$ cat src/rtl/fetch_unit.sv
// Instruction fetch stage: owns the PC, issues word requests, buffers in-order responses
// and hands {pc, enc} packets to decode. FETCH_BYPASS_EN adds a same-cycle response bypass.
`timescale 1ns/1ps
module fetch_unit #(
  parameter logic [29:0] RESET_PC    = 30'h0,
  parameter int unsigned QUEUE_DEPTH = 4
) (
  input  logic        clk,
  input  logic        rstN,
  output logic        imemReqValid,
  input  logic        imemReqReady,
  output logic [29:0] imemReqAddr,
  input  logic        imemRspValid,
  input  logic [31:0] imemRspData,
  input  logic        imemRspErr,
  input  logic        redirectValid,
  input  logic [29:0] redirectPc,
  output logic        outValid,
  input  logic        outReady,
  output logic [61:0] out,
  output logic        outFault
);

  localparam int unsigned AW   = $clog2(QUEUE_DEPTH);
  localparam int unsigned CW   = AW + 1;
  localparam int unsigned PCW  = 30;
  localparam int unsigned ENCW = 32;

  logic [PCW-1:0]  pc;
  logic            started;
  logic            halted;
  logic [CW-1:0]   inflight;
  logic [CW-1:0]   inflight_nxt;
  logic [CW-1:0]   discard;
  logic [CW-1:0]   wr_ptr;
  logic [CW-1:0]   rd_ptr;
  logic [CW-1:0]   occupancy;
  logic [AW-1:0]   wr_idx;
  logic [AW-1:0]   rd_idx;

  logic [PCW-1:0]  q_pc    [QUEUE_DEPTH];
  logic [ENCW-1:0] q_enc   [QUEUE_DEPTH];
  logic            q_fault [QUEUE_DEPTH];

  // PCs of accepted requests, popped by every response (including discarded ones)
  logic [PCW-1:0]  pf_pc   [QUEUE_DEPTH];
  logic [AW-1:0]   pf_wr;
  logic [AW-1:0]   pf_rd;

  logic            q_empty;
  logic            credit;
  logic            req_fire;
  logic            rsp_live;
  logic            enq;
  logic            deq;
  logic [PCW-1:0]  rsp_pc;
  logic [ENCW-1:0] rsp_enc;

  assign occupancy    = wr_ptr - rd_ptr;
  assign q_empty      = (wr_ptr == rd_ptr);
  assign wr_idx       = wr_ptr[AW-1:0];
  assign rd_idx       = rd_ptr[AW-1:0];
  assign credit       = ({1'b0, inflight} + {1'b0, occupancy}) < (CW+1)'(QUEUE_DEPTH);
  assign imemReqValid = started & ~halted & credit & ~redirectValid;
  assign imemReqAddr  = pc;
  assign req_fire     = imemReqValid & imemReqReady;
  assign rsp_live     = imemRspValid & (discard == '0);
  assign rsp_pc       = pf_pc[pf_rd];
  assign rsp_enc      = imemRspErr ? '0 : imemRspData;
  assign deq          = ~q_empty & outReady & ~redirectValid;

`ifdef FETCH_BYPASS_EN
  logic bypass;
  assign bypass = rsp_live & q_empty & ~redirectValid;
  assign enq    = rsp_live & ~redirectValid & ~(bypass & outReady);
`else
  assign enq    = rsp_live & ~redirectValid;
`endif

  // Packet toward decode: queue head, or the live response when bypassing an empty queue
  always_comb begin
    outValid = ~q_empty;
    out      = {q_pc[rd_idx], q_enc[rd_idx]};
    outFault = q_fault[rd_idx];
    if (q_empty) begin
      out      = '0;
      outFault = 1'b0;
    end
`ifdef FETCH_BYPASS_EN
    if (bypass) begin
      outValid = 1'b1;
      out      = {rsp_pc, rsp_enc};
      outFault = imemRspErr;
    end
`endif
  end

  always_comb begin
    inflight_nxt = inflight;
    if (req_fire)     inflight_nxt = inflight_nxt + CW'(1);
    if (imemRspValid) inflight_nxt = inflight_nxt - CW'(1);
  end

  always_ff @(posedge clk or negedge rstN) begin
    if (!rstN) begin
      pc       <= RESET_PC;
      started  <= 1'b0;
      halted   <= 1'b0;
      inflight <= '0;
      discard  <= '0;
      wr_ptr   <= '0;
      rd_ptr   <= '0;
      pf_wr    <= '0;
      pf_rd    <= '0;
      for (int i = 0; i < int'(QUEUE_DEPTH); i++) begin
        q_pc[i]    <= '0;
        q_enc[i]   <= '0;
        q_fault[i] <= 1'b0;
        pf_pc[i]   <= '0;
      end
    end else begin
      started  <= 1'b1;
      inflight <= inflight_nxt;
      if (req_fire) begin
        pf_pc[pf_wr] <= pc;
        pf_wr        <= pf_wr + AW'(1);
      end
      if (imemRspValid) pf_rd <= pf_rd + AW'(1);
      if (enq) begin
        q_pc[wr_idx]    <= rsp_pc;
        q_enc[wr_idx]   <= rsp_enc;
        q_fault[wr_idx] <= imemRspErr;
      end
      // Redirect wins: flush, and let every request still outstanding drain as stale
      if (redirectValid) begin
        pc      <= redirectPc;
        halted  <= 1'b0;
        discard <= inflight_nxt;
        wr_ptr  <= '0;
        rd_ptr  <= '0;
      end else begin
        if (req_fire)                      pc      <= pc + PCW'(1);
        if (rsp_live & imemRspErr)         halted  <= 1'b1;
        if (imemRspValid && discard != '0) discard <= discard - CW'(1);
        if (enq)                           wr_ptr  <= wr_ptr + CW'(1);
        if (deq)                           rd_ptr  <= rd_ptr + CW'(1);
      end
    end
  end

endmodule

$ cat config.mk
export PLATFORM = ihp-sg13g2
export DESIGN_NAME = fetch_unit
export DESIGN_NICKNAME = d
export VERILOG_FILES = /design/src/rtl/fetch_unit.sv
export SDC_FILE = /design/constraint.sdc
export NUM_CORES = 1
export LEC_CHECK = 0
export BUFFER_PORTS_ARGS = -buffer_cell sg13g2_buf_2
export CAP_MARGIN = 20
export CORE_AREA = 17 17 265 268
export DETAILED_ROUTE_END_ITERATION = 10
export DIE_AREA = 0 0 282 285
export GPL_ROUTABILITY_DRIVEN = 0
export GPL_TIMING_DRIVEN = 1
export PLACE_DENSITY = 0.79
export SKIP_LAST_GASP = 1
export SYNTH_ARGS = -nofsm -noshare
export SYNTH_HDL_FRONTEND = slang
export SYNTH_SLANG_ARGS = --single-unit
$ cat constraint.sdc
create_clock -name clk -period 2.2 [get_ports clk]
set_input_delay 0.44 -clock clk [delete_from_list [all_inputs] [get_ports clk]]
set_output_delay 0.44 -clock clk [all_outputs]
set_load 0.03 [all_outputs]
==> results of run 1 <==
## area by class of cell
type,instances,area (µm²),share of cell area
flip-flops and latches,420,20600,0.504
multi-input cells,954,13700,0.335
repair buffers,429,3630,0.0889
clock buffers,65,2750,0.0674
inverters,27,147,0.00360
clock inverters,1,10.9,0.000267
tie cells,1,7.26,0.000178
## through the flow
| stage | instance area, µm² | instances |
|---|---|---|
| floorplan | 35900 | 1557 |
| global placement | 38000 | 1828 |
| detailed placement | 38000 | 1828 |
| CTS | 40800 | 1894 |
| global route | 40800 | 1897 |
| finish | 40800 | 1897 |
## registers in the layout, indices dropped and copies added (netlist names), 3 cells and up
| signal | count |
|---|---|
| discard | 3 |
| q_pc | 120 |
| wr_ptr | 3 |
| imemReqAddr | 30 |
| inflight | 3 |
| rd_ptr | 3 |
| pf_pc | 120 |
| q_fault | 4 |
| q_enc | 128 |
## worst min-delay path: cells and delay by family (launching register included)
kind | cells | cell delay (ps)
flops | 1 | 170
compound gates | 1 | 40
simple gates | 1 | 30
## power breakdown
part | internal (µW) | switching [µW]
combinational | 3000 | 2340
clock | 3970 | 2150
sequential | 12900 | 774
total | 19900 | 5270
## cells in the mapped netlist, types with 6 or more instances
cell	count
a22oi_1	25
and2_1	70
xnor2_1	10
inv_1	27
nand2_1	161
nor2_1	36
buf_2	48
buf_8	11
nor2b_1	13
mux4_1	93
xor2_1	7
buf_1	79
nand4_1	6
nor3_1	14
o21ai_1	151
buf_4	17
nand2b_1	48
mux2_1	264
nand3_1	25
dfrbpq_1	420
## routing by layer
metal | wire length [µm] | vias up | GRT usage
Metal4 | 1020 | 2 | 0.000377
Metal2 | 35300 | 6265 | 0.264
Metal5 | 3 | - | 0
Metal1 | - | 6579 | -
Metal3 | 28400 | 209 | 0.162
## cells by family after synthesis
group           Yosys count  share of synthesized area
flops                   420                      0.573
simple gates            393                     0.0926
mux                     357                      0.232
buf+inv                 182                     0.0463
other cells               1                   0.000202
compound gates          187                     0.0493
xor+xnor                 17                    0.00687
## timing repair
action                                  CTS  global route
pin swaps                                 0             2
endpoints found under the setup margin   38            55
setup buffers                             0             3
hold endpoints to repair                  0             0
gates resized for setup                  10             4
## path summary, 6_finish.rpt
check / startpoint / depth (start not counted) / to
max in group asynchronous: rstN / 4 / rd_ptr[2]
setup / recovery: rd_ptr[1] / 6 / out[9]
setup reg to reg: rd_ptr[1] / 9 / imemReqAddr[5]
min in group asynchronous: rstN / 2 / pf_pc[28]
hold reg to reg: q_enc[109] / 2 / q_enc[109]
hold / removal: q_enc[109] / 2 / q_enc[109]
==> results.ini, run 1 <==
[outcome]
outcome=finished clean

[global_route]
grt_first_pass_wirelength_um=100000
grt_max_degree=9
globalRouteOverflowTotal=0
antenna_found_initial=0
groute.usage.overall=0.104
first_global_vias=13900

[clocking]
tritoncts=built
cts_inserted_buffers=62
worst_path_clk_slew_ps=30
clk_latency_ps=340
count_of_hold_fix_buffers_inserted_at_cts=0
cts_buffer_depth=3
clock-root-buffer=buf_8
cts_num_sinks=420
cts_htree_levels=3

[yosys]
synthCells=1557
synth.lib_cells_used.distinct=31
postSynthNetCount=1626
synth_largest_area_cell=dfrbpq_1
commonest_register_cell_after_synthesis=dfrbpq_1
synth.cell_area_um2=35900
synth_top_area_share=0.573
synth.avg_cell_area_um2=23.1
synth.yosys.seq_area_share=0.573
netlist_top_cells_area=dfrbpq_1 (57%), mux2_1 (13%), mux4_1 (9.9%)
yosys_warnings=1
ys_seq_elements=420

[cells_and_area]
mostFrequentLayoutCells=dfrbpq_1 (419), mux2_1 (264), buf_2 (209), buf_1 (205), nand2_1 (161)
final.fill_count=2560
design.final.nets=1964
growth_of_design_area_from_synthesis_to_finish_pct=13.6
final_layout_size_suffix_gt1_frac=0.157
post-route-util=0.671
antenna_cells_inserted=0
most_frequent_standard_cell_in_the_layout_excluding_fill_and_tap_cells=dfrbpq_1

[floorplanning]
initial_core_util=0.590
design.die.area_um2=80400
die_height_um=285
design.portCount=164
n_tap_cell=0
die_w_um=282
floorplan.rows=65
coreArea_um2=60900

[routing]
dr.pass1.iters=5
detail_route.iter0.violations=702
route.detailed.wl_per_inst_um=34.1
postRouteWirelength_um=64700
routed_via_density=6.88
drt_drc=0
vias_after_detailed_routing=13100
postRouteAntennaNets=0

[sta]
final_max_slew_viol_count=0
setup_repair_after_global_routing_missed_its_margin=false
final.period_utilization=0.937
final.hold.worst_slack_ps=280
setup_slack_ps=139
fin_skew_ps=11.3
tightest_slew_ps=481
fmax_mhz=485
drv_fanout=0
timing.final.crit_period_ps=2060
slew_headroom=0.808
finalSetupViolations=0
hold_violations=0
fin_tns_setup_ps=0

[setup_path]
reg2reg_setup_slack_ps=250
path_class=reg -> out
setup.worst_path.end_class=output port
path_common_cell=buf_2
cpMaxStageDelayCell=dfrbpq_1
critical_path.max_fanout=8
timing.critical_path.slowest_cell_delay_ps=270
critPathArrivalTime_ps=1620
worst-path-buf-inv=4
crit_path_start_kind=flop
path_delay_family=buffers and inverters
cp_cell_sequence=buf_1 > buf_2 > buf_2 > mux4_1 > and2_1 > buf_2
cp_data_required_time_ps=1760

[hold_path]
hold_path_class=reg -> reg

[power]
fin_total_pwr_uw=25200
leakagePower_uw=1.58
p_per_area_nw_per_um2=617
vdd_ir_drop_max_mv=8.17

[placement]
pre_cts_slack_ps=99.4
hpwl_um=48800
buffer_ports.inserted=163

[run]
maxCapViolCount=0

(Power assumes the default switching activity.)
==> run 2, diff against run 1 <==
- CORE_AREA: 17 17 265 268 -> 18 18 266 269
- DIE_AREA: 0 0 282 285 -> 0 0 284 287
==> results.ini, run 2 (synthesized netlist as in run 1, its figures left out) <==
[routing]
routed_via_density=6.83
postRouteAntennaNets=0
detail_route.iter0.violations=627
dr.pass1.iters=4
postRouteWirelength_um=65400
route.detailed.wl_per_inst_um=34.4
vias_after_detailed_routing=13000
drt_drc=0

[setup_path]
worst-path-buf-inv=4
path_delay_family=buffers and inverters
cp_data_required_time_ps=1760
setup.worst_path.end_class=output port
critPathArrivalTime_ps=1640
timing.critical_path.slowest_cell_delay_ps=290
crit_path_start_kind=flop
cp_cell_sequence=buf_2 > buf_4 > buf_4 > mux4_1 > and2_1 > buf_2
cpMaxStageDelayCell=mux4_1
path_class=reg -> out
critical_path.max_fanout=8

[cells_and_area]
antenna_cells_inserted=0
mostFrequentLayoutCells=dfrbpq_1 (420), mux2_1 (264), buf_1 (215), buf_2 (199), nand2_1 (161)
design.final.nets=1968
stdcell_area_um2=40800
most_frequent_standard_cell_in_the_layout_excluding_fill_and_tap_cells=dfrbpq_1
growth_of_design_area_from_synthesis_to_finish_pct=13.7
largest-register=q_enc
post-route-util=0.661
largest_register_ffs=128
largest_registers=q_enc: 128 flops, pf_pc: 120 flops, q_pc: 120 flops
instances_no_fill=1901
final_layout_size_suffix_gt1_frac=0.154

[floorplanning]
design.die.area_um2=81500
design.portCount=164
n_tap_cell=0
die_height_um=287
coreArea_um2=61800
initial_core_util=0.581
floorplan.rows=66
die_w_um=284

[sta]
slew_headroom=0.810
final_max_slew_viol_count=0
setup_repair_after_global_routing_missed_its_margin=true
tightest_slew_ps=476
final.period_utilization=0.945
drv_fanout=0
fmax_mhz=481
setup_slack_ps=120
fin_skew_ps=6.75
hold_violations=0
timing.final.crit_period_ps=2080
finalSetupViolations=0

[global_route]
globalRouteOverflowTotal=0
groute.usage.overall=0.103
grt_max_degree=9
first_global_vias=13900
antenna_found_initial=0
grt_first_pass_wirelength_um=101000

[placement]
place_inst=1834
pre_cts_slack_ps=79.1
hpwl_um=49200
placement.cell_area_um2=38000
buffer_ports.inserted=163

[clocking]
cts_inserted_buffers=62
tritoncts=built
clock-root-buffer=buf_8
cts_buffer_depth=3
cts_htree_levels=3
clk_latency_ps=330
worst_path_clk_slew_ps=30
count_of_hold_fix_buffers_inserted_at_cts=0
cts_num_sinks=420

[power]
leakagePower_uw=1.64
p_per_area_nw_per_um2=617
vdd_ir_drop_max_mv=4.90

[outcome]
outcome=finished clean

[run]
maxCapViolCount=0

[hold_path]
hold_path_class=reg -> reg

[run 2: tightest hold or removal path, stage by stage (launching register included)]
cell	delay, ps
dfrbpq_1	170
nand2_1	30
o21ai_1	40
[run 2: path summary, 6_finish.rpt]
kind,from,to,slack (ps),cells past startpoint
setup / recovery,rd_ptr[0],out[3],120,6
hold / removal,q_enc[84],q_enc[84],280,2
setup reg to reg,imemReqAddr[11],imemReqAddr[24],250,7
hold reg to reg,q_enc[84],q_enc[84],280,2
max in group asynchronous,rstN,imemReqAddr[8],1050,4
min in group asynchronous,rstN,pf_pc[98],550,2
[run 2: report_power, final]
group | switching, µW | total, µW | internal (µW)
combinational | 2340 | 5350 | 3010
sequential | 763 | 13700 | 12900
clock | 2160 | 6130 | 3980
total | 5260 | 25200 | 19900
[run 2: through the flow]
stage	TNS, ps	power [µW]	hold slack, ps
finish	0	25200	279
global route	-0.673	26000	268
floorplan	0	17600	261
detailed placement	0	19100	275
CTS	0	25200	265
global placement	0	18900	271
[run 2: what timing repair did]
item	in CTS	in global routing
endpoints found under the setup margin	51	58
pin swaps	0	1
setup buffers	0	1
resized for setup	7	12
[run 2: layer usage]
metal   wire length (µm)  GRT usage  vias up
Metal5                13          0        -
Metal1                 -          -     6610
Metal3             28900      0.163      194
Metal2             35400      0.259     6178
Metal4              1110    0.00139        2
[run 2: cell type report]
class                      instances  area (µm²)
fill                            2631       20900
sequential                       420       20600
multi-input combinational        954       13700
timing repair buffer             433        3660
clock buffer                      65        2750
inverter                          27         147
clock inverter                     1        10.9
tie                                1        7.26
